==> config.mk <==
export PLATFORM = ihp-sg13g2
export DESIGN_NAME = mem_wait_ctrl_flat
export DESIGN_NICKNAME = d
export VERILOG_FILES = /design/src/rtl/mem_wait_ctrl_if.sv /design/src/rtl/mem_wait_ctrl.sv /design/src/flat_wrapper.sv
export SDC_FILE = /design/constraint.sdc
export NUM_CORES = 1
export LEC_CHECK = 0
export BUFFER_PORTS_ARGS = -buffer_cell sg13g2_buf_2
export CORE_MARGIN = 20
export CORE_UTILIZATION = 37
export CTS_BUF_LIST = sg13g2_buf_4 sg13g2_buf_8
export CTS_CLUSTER_DIAMETER = 50
export CTS_CLUSTER_SIZE = 4
export DETAILED_ROUTE_END_ITERATION = 8
export PLACE_DENSITY = 0.93
export SYNTH_ARGS = -nofsm -noshare
export SYNTH_HDL_FRONTEND = slang
export SYNTH_SLANG_ARGS = --single-unit
==> constraint.sdc <==
create_clock -name clk -period 1.7 [get_ports clk]
set_clock_uncertainty 0.15 [all_clocks]
set_input_delay 0.085 -clock clk [delete_from_list [all_inputs] [get_ports clk]]
set_output_delay 0.085 -clock clk [all_outputs]
set_load 0.005 [all_outputs]
==> src/rtl/mem_wait_ctrl_if.sv <==
// mem_wait_ctrl_if
//   Groups the core-side instruction/data ports and the memory-macro port of
//   the wait-state controller into one bundle.
//   slave  : controller view (requests in, stalls/read data/memory strobes out)
//   master : environment view (core + memory macro), directions reversed
interface mem_wait_ctrl_if;
  // instruction fetch port
  logic        imem_req;
  logic [31:0] imem_addr;
  logic [31:0] imem_rdata;
  logic        imem_wait;
  // data port
  logic        dmem_req;
  logic        dmem_we;
  logic [31:0] dmem_addr;
  logic [31:0] dmem_wdata;
  logic [31:0] dmem_rdata;
  logic        dmem_wait;
  // shared memory macro port
  logic        mem_en;
  logic        mem_we;
  logic [31:0] mem_addr;
  logic [31:0] mem_wdata;
  logic [31:0] mem_rdata;

  modport slave (
    input  imem_req, imem_addr, dmem_req, dmem_we, dmem_addr, dmem_wdata, mem_rdata,
    output imem_rdata, imem_wait, dmem_rdata, dmem_wait,
    output mem_en, mem_we, mem_addr, mem_wdata
  );

  modport master (
    output imem_req, imem_addr, dmem_req, dmem_we, dmem_addr, dmem_wdata, mem_rdata,
    input  imem_rdata, imem_wait, dmem_rdata, dmem_wait,
    input  mem_en, mem_we, mem_addr, mem_wdata
  );
endinterface

==> src/rtl/mem_wait_ctrl.sv <==
// mem_wait_ctrl
//   Wait-state generator and arbiter between the core's instruction and data
//   ports and one shared single-port memory. Each access is stalled for a
//   fixed number of wait cycles (IMEM_WS / DMEM_WS, 0..15) and then completes
//   with a single mem_en strobe. Data accesses win over fetches when both are
//   requested from idle.
// Ports
//   clk       : system clock, rising edge
//   rst       : asynchronous reset, active low
//   bus       : mem_wait_ctrl_if.slave (imem_*, dmem_*, mem_* signals)
//   stall_cnt : cycles in which either wait output was high, saturating
module mem_wait_ctrl #(
  parameter int unsigned IMEM_WS = 1,
  parameter int unsigned DMEM_WS = 2
) (
  input  logic                  clk,
  input  logic                  rst,
  mem_wait_ctrl_if.slave        bus,
  output logic [15:0]           stall_cnt
);

  localparam logic [3:0] IWS = 4'(IMEM_WS);
  localparam logic [3:0] DWS = 4'(DMEM_WS);

  typedef enum logic [1:0] {
    IDLE  = 2'd0,
    DBUSY = 2'd1,
    IBUSY = 2'd2
  } state_t;

  state_t     state;
  state_t     state_next;
  logic [3:0] cnt;
  logic [3:0] cnt_next;
  logic       own_d;      // data port owns the memory this cycle
  logic       own_i;      // instruction port owns the memory this cycle
  logic       done;       // completion cycle of the owning access
  logic       imem_wait;
  logic       dmem_wait;

  always_ff @(posedge clk or negedge rst) begin
    if (!rst) begin
      state <= IDLE;
      cnt   <= 4'd0;
    end else begin
      state <= state_next;
      cnt   <= cnt_next;
    end
  end

  always_comb begin
    state_next = state;
    cnt_next   = cnt;
    own_d      = 1'b0;
    own_i      = 1'b0;
    done       = 1'b0;
    case (state)
      IDLE: begin
        if (bus.dmem_req) begin
          own_d = 1'b1;
          if (DWS == 4'd0) begin
            done = 1'b1;
          end else begin
            // this cycle is the first wait cycle, so DWS-1 remain
            cnt_next   = DWS - 4'd1;
            state_next = DBUSY;
          end
        end else if (bus.imem_req) begin
          own_i = 1'b1;
          if (IWS == 4'd0) begin
            done = 1'b1;
          end else begin
            cnt_next   = IWS - 4'd1;
            state_next = IBUSY;
          end
        end
      end
      DBUSY: begin
        own_d = 1'b1;
        if (!bus.dmem_req) begin
          // requester withdrew: drop the access without touching memory
          cnt_next   = 4'd0;
          state_next = IDLE;
        end else if (cnt == 4'd0) begin
          done       = 1'b1;
          state_next = IDLE;
        end else begin
          cnt_next = cnt - 4'd1;
        end
      end
      IBUSY: begin
        own_i = 1'b1;
        if (!bus.imem_req) begin
          cnt_next   = 4'd0;
          state_next = IDLE;
        end else if (cnt == 4'd0) begin
          done       = 1'b1;
          state_next = IDLE;
        end else begin
          cnt_next = cnt - 4'd1;
        end
      end
      default: begin
        cnt_next   = 4'd0;
        state_next = IDLE;
      end
    endcase
  end

  // A port stalls whenever it requests and is not the one completing now,
  // which also covers waiting behind the other port's access.
  assign imem_wait = bus.imem_req & ~(done & own_i);
  assign dmem_wait = bus.dmem_req & ~(done & own_d);

  assign bus.imem_wait  = imem_wait;
  assign bus.dmem_wait  = dmem_wait;
  assign bus.mem_en     = done;
  assign bus.mem_we     = done & own_d & bus.dmem_we;
  assign bus.mem_addr   = own_d ? bus.dmem_addr  :
                          own_i ? bus.imem_addr  : 32'd0;
  assign bus.mem_wdata  = own_d ? bus.dmem_wdata : 32'd0;
  assign bus.imem_rdata = (done & own_i) ? bus.mem_rdata : 32'd0;
  assign bus.dmem_rdata = (done & own_d) ? bus.mem_rdata : 32'd0;

  always_ff @(posedge clk or negedge rst) begin
    if (!rst) begin
      stall_cnt <= 16'd0;
    end else if ((imem_wait | dmem_wait) && (stall_cnt != 16'hFFFF)) begin
      stall_cnt <= stall_cnt + 16'd1;
    end
  end

endmodule
==> src/flat_wrapper.sv <==
// flat-port wrapper written by rule: the top's interface ports become plain ports
module mem_wait_ctrl_flat 
#(
  parameter int unsigned IMEM_WS = 1,
  parameter int unsigned DMEM_WS = 2
)
  (clk, rst, stall_cnt, bus_imem_req, bus_imem_addr, bus_dmem_req, bus_dmem_we, bus_dmem_addr, bus_dmem_wdata, bus_mem_rdata, bus_imem_rdata, bus_imem_wait, bus_dmem_rdata, bus_dmem_wait, bus_mem_en, bus_mem_we, bus_mem_addr, bus_mem_wdata);
  mem_wait_ctrl_if bus_i ();
  input  logic clk;
  input  logic rst;
  output logic [15:0] stall_cnt;
  input wire logic [$bits(bus_i.imem_req)-1:0] bus_imem_req;
  input wire logic [$bits(bus_i.imem_addr)-1:0] bus_imem_addr;
  input wire logic [$bits(bus_i.dmem_req)-1:0] bus_dmem_req;
  input wire logic [$bits(bus_i.dmem_we)-1:0] bus_dmem_we;
  input wire logic [$bits(bus_i.dmem_addr)-1:0] bus_dmem_addr;
  input wire logic [$bits(bus_i.dmem_wdata)-1:0] bus_dmem_wdata;
  input wire logic [$bits(bus_i.mem_rdata)-1:0] bus_mem_rdata;
  output wire logic [$bits(bus_i.imem_rdata)-1:0] bus_imem_rdata;
  output wire logic [$bits(bus_i.imem_wait)-1:0] bus_imem_wait;
  output wire logic [$bits(bus_i.dmem_rdata)-1:0] bus_dmem_rdata;
  output wire logic [$bits(bus_i.dmem_wait)-1:0] bus_dmem_wait;
  output wire logic [$bits(bus_i.mem_en)-1:0] bus_mem_en;
  output wire logic [$bits(bus_i.mem_we)-1:0] bus_mem_we;
  output wire logic [$bits(bus_i.mem_addr)-1:0] bus_mem_addr;
  output wire logic [$bits(bus_i.mem_wdata)-1:0] bus_mem_wdata;
  assign bus_i.imem_req = bus_imem_req;
  assign bus_i.imem_addr = bus_imem_addr;
  assign bus_i.dmem_req = bus_dmem_req;
  assign bus_i.dmem_we = bus_dmem_we;
  assign bus_i.dmem_addr = bus_dmem_addr;
  assign bus_i.dmem_wdata = bus_dmem_wdata;
  assign bus_i.mem_rdata = bus_mem_rdata;
  assign bus_imem_rdata = bus_i.imem_rdata;
  assign bus_imem_wait = bus_i.imem_wait;
  assign bus_dmem_rdata = bus_i.dmem_rdata;
  assign bus_dmem_wait = bus_i.dmem_wait;
  assign bus_mem_en = bus_i.mem_en;
  assign bus_mem_we = bus_i.mem_we;
  assign bus_mem_addr = bus_i.mem_addr;
  assign bus_mem_wdata = bus_i.mem_wdata;
  mem_wait_ctrl #(.IMEM_WS(IMEM_WS), .DMEM_WS(DMEM_WS)) u_core (.clk(clk), .rst(rst), .bus(bus_i), .stall_cnt(stall_cnt));
endmodule
==> reports/qor.txt, run 1 <==
status = complete, no violations
YS warnings = 1
Max stage delay on crit path = 0.39 ns
I/O pins = 281
initial antenna violation count = 0
PortBufs = 280
MaxCap Viol Count = 0
Max VDD drop = 2.47 mV
worst-path cell chain = buf_2 > dlygate4sd3_1 > nand2_1 > nor3_2 > buf_2 > buf_1 > and2_1 > buf_2
initial drt markers = 257
CTS root buffer = buf_4
Layout area overhead = 78.3%
pin count of the biggest net entering global routing = 9
final RePlAce weighted congestion = 0.677
H-tree depth = 2
routed length per instance = 31.5 microns
max-fanout violation count = 0
Pleak = 229 nW
Yosys top cell by area = dfrbpq_1
hold crit path type = in -> reg
Setup crit start = bus_dmem_req
CTS Buf Count = 5
tap cell count = 0
nets = 748
Max-slew headroom = 87.2%
total power = 2.24 mW
Critical Path AT = 1.38 ns
Die X = 140 microns
Reg clk slew, reported paths = 0.04 ns
Ant. Diodes = 0
Netlist Area Pre-Place = 3670 sq um
commonest non-fill, non-tap cell in the layout = buf_2
Mapped Nets = 437
CP delay by family, top = buffers and inverters
worst-margin pin slew = 0.322 ns
chip height = 140 microns
most frequent CP cell = buf_2
Final Hold Fails = 0
DIE AREA = 19,500 sq um
min-delay src = bus_dmem_req
TritonCTS clock tree = done
Pre-antenna DRT Iters = 4
Post-Route Setup TNS = 0 ns
Multi-input gate area = 2250 sq um
Fillers = 495
PwrDens = 343 nW/um^2
Max Fclk = 618 MHz
most frequent cells in the layout = buf_2, and2_1, inv_1
Worst Setup End Kind = output pin
register area share after synthesis = 29.4%
WL final = 19,400 microns
Tot GR Track Use = 12.9%
Std-Cell Rows = 25
post-route ant nets = 0
share of cells above drive strength 1 = 48.6%
startpoint types = primary input
worst-skew pair later-pin latency = 0.19 ns
Final Cycle Share = 95.1%
Worst Path Required = 1.46 ns
Clock Path Buffers = 2
core box area = 9390 sq um
via count = 3,433
total grt overflow = 0
unrepaired setup endpoints after global routing = false
slowest cell on the critical path = dlygate4sd3_1
Slew Viols, Final = 0
register area = 1080 sq um
Setup violations, final = 0
sum of buffers and inverters on the critical path = 5
worst r2r src = u_core.cnt[2]$_DFFE_PN0P_
Post-Syn Instances = 304
Vias/cell = 5.58
type of the worst setup path = in -> out
Netlist cell types = 27
fin crit period = 1.62 ns
Avg Inst Size Synth = 12.1 sq um
Synth area leaders = dfrbpq_1, and2_1, a22oi_1
# DRC = 0
synthesized flop and latch total = 22
crit-path max FO = 8
clock sink count = 22
first-pass GRT wire length = 26,600 microns
Initial Util = 39.1%
vias in the first global route = 3,118
HPWL after DPL = 17,300 microns
Synth top area share = 29.4%
## Yosys cell counts
master and number:
a21o_1 2, a21oi_1 10, a22oi_1 34, and2_1 105, and3_1 2, and4_1 1, buf_1 16, buf_4 2
dfrbpq_1 22, inv_1 36, inv_2 1, mux2_1 2, nand2_1 12, nand2b_1 3, nand3_1 9, nand3b_1 1
nand4_1 6, nor2_1 12, nor2b_1 1, nor3_1 1, nor3_2 2, nor4_1 2, nor4_2 3, o21ai_1 6
or2_1 3, or4_1 1, xnor2_1 9
## tightest hold or removal path, delay by kind of cell
kind	cells	cell delay, ns
buffers and inverters	1	0.10
AOI/OAI and AO/OA	2	0.14
## metal layers
| metal | track usage [%] | wire length (microns) | vias to the layer above | share of wire, % |
|---|---|---|---|---|
| Metal5 | 0.220 | 90 | - | 0.46 |
| Metal4 | 0.671 | 1260 | 8 | 6.5 |
| Metal3 | 19.1 | 8280 | 174 | 43 |
| Metal2 | 33.6 | 9760 | 1611 | 50 |
| Metal1 | - | - | 1640 | - |
## cells by family (layout without fill, tap and decap cells)
family	count (synthesis)	in the layout	share of synthesized area [%]
mux	2	2	0.990
simple gates	164	164	41.8
compound gates	52	52	14.7
flops	22	22	29.4
buf+inv	55	366	9.50
xor+xnor	9	9	3.56
## final timing paths
| kind | endpoint | slack (ns) | depth (start not counted) |
|---|---|---|---|
| setup / recovery | bus_dmem_rdata[12] | 0.08 | 8 |
| hold / removal | u_core.cnt[0]$_DFFE_PN0P_ | 0.009 | 3 |
| setup reg to reg | u_core.stall_cnt[10]$_DFFE_PN0P_ | 0.23 | 7 |
| hold reg to reg | u_core.cnt[3]$_DFFE_PN0P_ | 0.16 | 1 |
| max in group asynchronous | u_core.stall_cnt[4]$_DFFE_PN0P_ | 0.67 | 4 |
| min in group asynchronous | u_core.stall_cnt[14]$_DFFE_PN0P_ | 0.32 | 2 |
## registers in the layout, indices dropped and copies added (netlist names)
name / count
u_core.state: 2
u_core.stall_cnt: 16
u_core.cnt: 4
## power by group
| group | total, mW | internal (mW) | switching (mW) |
|---|---|---|---|
| clock network | 0.228 | 0.112 | 0.116 |
| logic | 1.06 | 0.533 | 0.525 |
| registers | 0.959 | 0.861 | 0.0973 |
## cell type report
cell class	instances	area share, %
timing repair buffer	322	44.8
multi-input combinational	227	34.4
sequential	22	16.5
clock buffer	5	1.11
clock inverter	2	0.166
inverter	37	3.11
## metrics by stage
stage	cell area [sq um]	worst slack [ns]	std cells	hold slack [ns]	utilization, %
6_report	6540	0.0830	615	0.00914	69.6
5_1_grt	6540	0.0159	615	0.00891	69.6
4_1_cts	6500	0.0279	610	0.000100	69.2
3_5_place_dp	6360	0.244	600	0.128	67.8
3_3_place_gp	6360	0.304	600	0.130	67.8
2_1_floorplan	3670	0.421	304	0.0243	-
## what timing repair did
item | CTS | global route
hold buffers | 3 | 0
setup endpoints to repair | 0 | 67
setup buffers | 0 | 5
gates resized for setup | 0 | 2
endpoints found under the hold margin | 6 | 0
Note: power is estimated with default switching activity, not from simulation.
==> inputs of run 2 (changes only) <==
--- a/config.mk
+++ b/config.mk
@@ -5,14 +5,15 @@
 export SDC_FILE = /design/constraint.sdc
 export NUM_CORES = 1
 export LEC_CHECK = 0
+export ABC_AREA = 1
 export BUFFER_PORTS_ARGS = -buffer_cell sg13g2_buf_2
 export CORE_MARGIN = 20
-export CORE_UTILIZATION = 37
+export CORE_UTILIZATION = 38
 export CTS_BUF_LIST = sg13g2_buf_4 sg13g2_buf_8
 export CTS_CLUSTER_DIAMETER = 50
 export CTS_CLUSTER_SIZE = 4
 export DETAILED_ROUTE_END_ITERATION = 8
-export PLACE_DENSITY = 0.93
+export PLACE_DENSITY = 0.91
 export SYNTH_ARGS = -nofsm -noshare
 export SYNTH_HDL_FRONTEND = slang
 export SYNTH_SLANG_ARGS = --single-unit
==> run 2 against run 1 <==
  * The run now ends with setup timing unresolved
  * Routed wire length is 0.81% higher
  * Non-clock buffer count is 18 higher
  * Sequential power is 0.8% lower
  * Critical path type is now reg -> reg
  * Critical path depth is 3 higher
  * Global-route usage is 0.78 points lower
  * Design area is 8.9% higher
  * Highest routed layer unchanged
  * Synthesized area is 11% higher
  * Via count is 7.7% higher
  * Sequential share of layout area is 1.2 points lower
==> reports/qor.txt, run 2 <==
status = complete, but fails checks
failing checks = setup timing
Post-Place Worst Slack = -0.0733 ns (-0.318 ns)
FF-to-FF setup slack = -0.01 ns (-0.24 ns)
WL final = 19,600 microns (+0.81%)
# DRC = 0 (unchanged)
initial drt markers = 269 (+4.7%)
main flop type after synthesis = dfrbpq_1
chip height = 144 microns (+2.9%)
total grt overflow = 0 (unchanged)
Max-slew headroom = 90.7% (+3.5 points)
YS warnings = 1 (unchanged)
core box area = 10,100 sq um (+8.0%)
Pleak = 243 nW (+6.0%)
Vias/cell = 5.08 (-9.0%)
Area after DPL = 6730 sq um (+5.8%)
Synth top area share = 26.4% (-3.0 points)
via count = 3,697 (+7.7%)
Max VDD drop = 7.87 mV (+220%)
Metal4 WL = 1150 microns (-8.7%)
Pre-antenna DRT Iters = 5 (+1)
TritonCTS clock tree = done
clock sink count = 22 (unchanged)
MaxCap Viol Count = 0 (unchanged)
Worst Setup End Kind = flip-flop
final instance area = 7120 sq um (+8.9%)
vias in the first global route = 3,259 (+4.5%)
Netlist cell types = 19 (-30%)
startpoint types = flip-flop
Tot GR Track Use = 12.1% (-0.78 points)
PwrDens = 388 nW/um^2 (+13%)
HPWL after DPL = 17,300 microns (-0.11%)
Final Cycle Share = 101% (+5.6 points)
Initial Util = 40.2% (+1.2 points)
first-pass GRT wire length = 26,300 microns (-0.98%)
final RePlAce weighted congestion = 0.519 (-23%)
CTS root buffer = buf_4
Slew Viols, Final = 0 (unchanged)
unrepaired setup endpoints after global routing = true
Netlist Area Pre-Place = 4080 sq um (+11%)
H-tree depth = 2 (unchanged)
max-fanout violation count = 0 (unchanged)
type of the worst setup path = reg -> reg
Die X = 144 microns (+2.9%)
top flop regs = u_core.stall_cnt (16), u_core.cnt (4), u_core.state (2)
Clock Path Buffers = 2 (unchanged)
CTS Buf Count = 5 (unchanged)
worst-skew pair later-pin latency = 0.19 ns (about the same)
Reg clk slew, reported paths = 0.05 ns (about the same)
fin crit period = 1.71 ns (+0.0954 ns)
DRT Metal2 WL = 10,800 microns (+10%)
post-route ant nets = 0 (unchanged)
register with the most flip-flops = u_core.stall_cnt
most frequent cells in the layout = buf_2, inv_1, nor2_1
max reg flops = 16 (unchanged)
Worst Path Required = 1.62 ns (+0.16 ns)
Mapped Nets = 534 (+22%)
DIE AREA = 20,600 sq um (+5.9%)
total power = 2.76 mW (+23%)
Avg Inst Size Synth = 10.2 sq um (-16%)
register area share after synthesis = 26.4% (-3.0 points)
Ant. Diodes = 0 (unchanged)
Post-Syn Instances = 401 (+32%)
Final WS setup = -0.0124 ns (-0.0954 ns)
commonest non-fill, non-tap cell in the layout = buf_2
Layout area overhead = 74.5%
Max Fclk = 584 MHz (-5.6%)
routed length per instance = 26.9 microns (-15%)
Std-Cell Rows = 26 (+4.0%)
PortBufs = 280 (unchanged)
Metal3 WL post-DR = 7500 microns (-9.4%)
Critical Path AT = 1.63 ns (+0.25 ns)
Final Hold Fails = 0 (unchanged)
share of cells above drive strength 1 = 47.9% (-0.68 points)
most frequent cell after synthesis = inv_1
crit-path max FO = 6 (-2)
Synth area leaders = dfrbpq_1, nor2_1, inv_1
tap cell count = 0 (unchanged)
Yosys top cell by area = dfrbpq_1
worst-margin pin slew = 0.233 ns (-0.0888 ns)
nets = 860 (+15%)
I/O pins = 281 (unchanged)
Setup violations, final = 7 (+7)
pin count of the biggest net entering global routing = 9 (unchanged)
Commonest cells post-synth = inv_1, nor2_1, nand2_1
initial antenna violation count = 0 (unchanged)
synthesized flop and latch total = 22 (unchanged)
hold crit path type = in -> reg
-- run 2: cell types whose count changed after synthesis, moves of 5 or more --
| cell | change |
|---|---|
| nor2_1 | +61 |
| nor2b_1 | +35 |
| inv_1 | +49 |
| o21ai_1 | +30 |
| nor3_1 | +5 |
| a21oi_1 | -6 |
| nand4_1 | -6 |
| nand3_1 | +12 |
| a22oi_1 | -34 |
| nand2_2 | +22 |
| and2_1 | -105 |
| nand2_1 | +47 |
-- run 2: where the power goes --
group          internal (mW)  switching [mW]  total (mW)
clock                  0.114           0.115       0.229
sequential             0.870          0.0802       0.951
combinational          0.738           0.846        1.58
total                   1.72            1.04        2.76
-- run 2: worst paths after layout --
kind,from,cells after the start,end
setup reg to reg,u_core.stall_cnt[0]$_DFFE_PN0P_,11,u_core.stall_cnt[9]$_DFFE_PN0P_
max in group asynchronous,rst,3,u_core.stall_cnt[15]$_DFFE_PN0P_
hold / removal,bus_imem_req,5,u_core.state[1]$_DFFE_PN0P_
min in group asynchronous,rst,2,u_core.stall_cnt[3]$_DFFE_PN0P_
hold reg to reg,u_core.cnt[3]$_DFFE_PN0P_,2,u_core.cnt[3]$_DFFE_PN0P_
setup / recovery,u_core.stall_cnt[0]$_DFFE_PN0P_,11,u_core.stall_cnt[9]$_DFFE_PN0P_
-- run 2: kinds of logic after synthesis --
group / after synthesis / share of synthesized area (%)
AO/OA/AOI/OAI: 41 / 9.21
AND/OR/NAND/NOR: 221 / 44.8
buffers and inverters: 107 / 16.0
XOR/XNOR: 10 / 3.56
flip-flops: 22 / 26.4
-- run 2: final cells by class --
type / instances / area [sq um]
clock inverters: 3 / 16.3
repair buffers: 340 / 3070
multi-input cells: 272 / 2400
clock buffers: 5 / 72.6
fillers: 532 / 3020
inverters: 86 / 474
flip-flops and latches: 22 / 1090
-- run 2: worst max-delay path, cell delays in order (launching register included) --
cell	delay, ns
dfrbpq_2	0.21
nand2_2	0.07
nor3_2	0.11
nand3_1	0.13
nor3_2	0.15
nand3_1	0.15
nor3_2	0.12
nand3_1	0.17
nand2_2	0.12
buf_8	0.11
nand2_2	0.05
nand2_2	0.04
-- run 2: timing repair --
item,CTS,global route
resized for setup,6,24
hold buffers,4,0
endpoints found under the hold margin,9,0
setup buffers,8,12
endpoints found under the setup margin,30,79
pin swaps,4,9
-- run 2: routing by layer --
metal | global-route usage, % | part of all wire [%]
Metal5 | 0.321 | 0.65
Metal4 | 0.690 | 5.9
Metal3 | 15.8 | 38
Metal2 | 34.0 | 55
-- run 2: through the flow --
stage          hold slack (ns)  util, %  cells  setup TNS, ns
3_3_place_gp             0.110     66.4    697              0
6_report                0.0423     70.2    728        -0.0372
5_1_grt                 0.0462     70.2    728          -1.19
4_1_cts                 0.0290     68.6    717              0
3_5_place_dp             0.121     66.4    697         -0.393
2_1_floorplan           0.0320        -    401              0
==> inputs of run 3 (changes only) <==
--- a/config.mk
+++ b/config.mk
@@ -13,7 +13,7 @@
 export CTS_CLUSTER_DIAMETER = 50
 export CTS_CLUSTER_SIZE = 4
 export DETAILED_ROUTE_END_ITERATION = 8
-export PLACE_DENSITY = 0.91
+export PLACE_DENSITY = 0.89
 export SYNTH_ARGS = -nofsm -noshare
 export SYNTH_HDL_FRONTEND = slang
 export SYNTH_SLANG_ARGS = --single-unit
==> run 3 against run 2 <==
  * The flow still finishes with violations (setup timing)
  * Sequential share of layout area increased by 0.19 points
  * Register-to-register slack about the same
  * Utilization shrank 0.73 points
  * Die area unchanged
  * Cell count fell by 0.55%
  * Non-clock buffer count is 4 lower
==> reports/qor.txt, run 3 (synthesis results as in run 2) <==
Final Non-Filler Cells = 724 (-0.55%)
TritonCTS clock tree = done
worst-margin pin slew = 0.222 ns (-0.0114 ns)
pin count of the biggest net entering global routing = 9 (unchanged)
post-layout util = 69.4% (-0.73 points)
Pint = 1.70 mW (-1.2%)
chip height = 144 microns (unchanged)
Ant. Diodes = 0 (unchanged)
routed length per instance = 27.3 microns (+1.7%)
share of cells above drive strength 1 = 46.3% (-1.7 points)
CTS root buffer = buf_4
Std-Cell Rows = 26 (unchanged)
Max Fclk = 582 MHz (-0.38%)
Clk network pwr share = 8.3% (about the same)
final RePlAce weighted congestion = 0.521 (+0.35%)
post-route ant nets = 0 (unchanged)
hold crit path type = in -> reg
Pleak = 245 nW (+0.85%)
initial drt markers = 251 (-6.7%)
Worst Setup End Kind = flip-flop
Worst Path Required = 1.62 ns (about the same)
Final Cycle Share = 101% (+0.39 points)
Reg clk slew, reported paths = 0.04 ns (about the same)
most frequent cells in the layout = buf_2, inv_1, nor2_1
Clock Path Buffers = 2 (unchanged)
register area = 1090 sq um (+0.17%)
Final Hold Fails = 0 (unchanged)
PortBufs = 280 (unchanged)
unrepaired setup endpoints after global routing = true
worst r2r src = u_core.stall_cnt[1]$_DFFE_PN0P_
Max VDD drop = 4.68 mV (-41%)
MaxCap Viol Count = 0 (unchanged)
status = complete, but fails checks
worst-skew pair later-pin latency = 0.19 ns (about the same)
sw frac = 37.7% (about the same)
via count = 3,739 (+1.1%)
Pre-antenna DRT Iters = 4 (-1)
Multi-input gate area = 2380 sq um (-0.76%)
sequential share of power = 34.5% (about the same)
FF-to-FF setup slack = -0.02 ns (about the same)
register with the most flip-flops = u_core.stall_cnt
Fillers = 545 (+2.4%)
clock sink count = 22 (unchanged)
worst r2r path cells = 11 (unchanged)
Die X = 144 microns (unchanged)
Layout area overhead = 72.7%
vias in the first global route = 3,329 (+2.1%)
max-fanout violation count = 0 (unchanged)
Hold Path Sink = u_core.state[1]$_DFFE_PN0P_
placed cells = 702 (+0.72%)
Vias/cell = 5.16 (+1.7%)
Tot GR Track Use = 12.2% (+0.055 points)
# DRC = 0 (unchanged)
combinational share of power = 57.2% (about the same)
PwrDens = 387 nW/um^2 (-0.22%)
Slew Viols, Final = 0 (unchanged)
hold path depth = 4 (-1)
CTS Buf Count = 5 (unchanged)
fin crit period = 1.72 ns (+0.00657 ns)
total grt overflow = 0 (unchanged)
HPWL after DPL = 17,500 microns (+1.4%)
initial antenna violation count = 0 (unchanged)
type of the worst setup path = reg -> reg
crit-path max FO = 5 (-1)
min-delay src = bus_dmem_req
max reg flops = 16 (unchanged)
core box area = 10,100 sq um (unchanged)
Initial Util = 40.2% (unchanged)
Max-slew headroom = 91.2% (+0.46 points)
DIE AREA = 20,600 sq um (unchanged)
top flop regs = u_core.stall_cnt (16), u_core.cnt (4), u_core.state (2)
Setup violations, final = 11 (+4)
failing checks = setup timing
H-tree depth = 2 (unchanged)
tap cell count = 0 (unchanged)
Critical Path AT = 1.64 ns (about the same)
startpoint types = flip-flop
WL final = 19,800 microns (+1.1%)
Final WS setup = -0.0190 ns (-0.00657 ns)
I/O pins = 281 (unchanged)
switching power = 1.03 mW (-1.3%)
worst r2r dst = u_core.stall_cnt[12]$_DFFE_PN0P_
nets = 856 (-0.47%)
first-pass GRT wire length = 26,700 microns (+1.5%)
commonest non-fill, non-tap cell in the layout = buf_2
## run 3: cell count changes in the layout (fill, tap and decap cells not counted)
cell and change:
buf_2 -11, buf_1 +8, nor2_1 +3, nor2_2 -3
dfrbpq_1 -1, dfrbpq_2 +1, dlygate4sd3_1 -1, nor3_1 +1
nor3_2 -1
## run 3: cell type report
class / count / share of cell area (%)
Clock inverter: 3 / 0.232
Sequential cell: 22 / 15.4
Timing Repair Buffer: 336 / 42.8
Clock buffer: 5 / 1.03
Inverter: 86 / 6.72
Multi-Input combinational cell: 272 / 33.8
## run 3: what timing repair did
action | 4_1_cts | 5_1_grt
resized for setup | 5 | 18
endpoints found under the setup margin | 16 | 80
hold buffers | 3 | 0
pin swaps | 0 | 9
setup buffers | 0 | 11
hold endpoints to repair | 6 | 0
## run 3: worst max-delay path by stage
stage                                               start                               end  slack [ns]  cells after the start
after floorplan           u_core.stall_cnt[1]$_DFFE_PN0P_   u_core.stall_cnt[4]$_DFFE_PN0P_        0.01                     12
after global placement    u_core.stall_cnt[0]$_DFFE_PN0P_   u_core.stall_cnt[4]$_DFFE_PN0P_        0.18                     11
after detailed placement      u_core.state[1]$_DFFE_PN0P_   u_core.stall_cnt[4]$_DFFE_PN0P_        0.06                     12
after CTS                       u_core.cnt[0]$_DFFE_PN0P_                bus_imem_rdata[15]       0.005                      9
after global routing      u_core.stall_cnt[1]$_DFFE_PN0P_   u_core.stall_cnt[3]$_DFFE_PN0P_       -0.11                     11
final                     u_core.stall_cnt[1]$_DFFE_PN0P_  u_core.stall_cnt[12]$_DFFE_PN0P_       -0.02                     11
## run 3: routing by layer
layer   up-vias  part of all wire, %  track usage [%]  routed length [microns]
Metal2     1745                   56             34.3                    11000
Metal1     1842                    -                -                        -
Metal4        4                  5.8            0.575                     1140
Metal5        -                 0.47            0.232                       93
Metal3      148                   38             15.9                     7530
## run 3: stage by stage
| stage | worst slack (ns) | cell area [sq um] | power (mW) | TNS, ns | hold slack, ns |
|---|---|---|---|---|---|
| detailed placement | 0.0594 | 6760 | 2.42 | 0 | 0.130 |
| floorplan | 0.0103 | 4080 | 1.60 | 0 | 0.0320 |
| global placement | 0.175 | 6760 | 2.37 | 0 | 0.112 |
| CTS | 0.00478 | 6920 | 2.66 | 0 | 0.00721 |
| global route | -0.110 | 7040 | 2.91 | -1.56 | 0.0290 |
| finish | -0.0190 | 7040 | 2.73 | -0.112 | 0.0137 |
## run 3: worst max-delay path, cell delays in order, from the launching register on
cell and delay (ns):
dfrbpq_2 0.19, nand2_2 0.07, nor3_2 0.13, nand3_1 0.15
nor3_2 0.14, nand3_1 0.14, nor3_2 0.12, nand3_1 0.19
buf_1 0.17, nand2_1 0.07, nand2_1 0.05, nand2_1 0.03
## run 3: power by group through the flow
stage | sequential [mW] | combinational, mW | clock [mW]
after CTS | 0.933 | 1.49 | 0.232
final | 0.940 | 1.56 | 0.227
after detailed placement | 0.941 | 1.48 | 0
after global placement | 0.933 | 1.43 | 0
after global routing | 0.948 | 1.71 | 0.251
after floorplan | 0.945 | 0.653 | 0
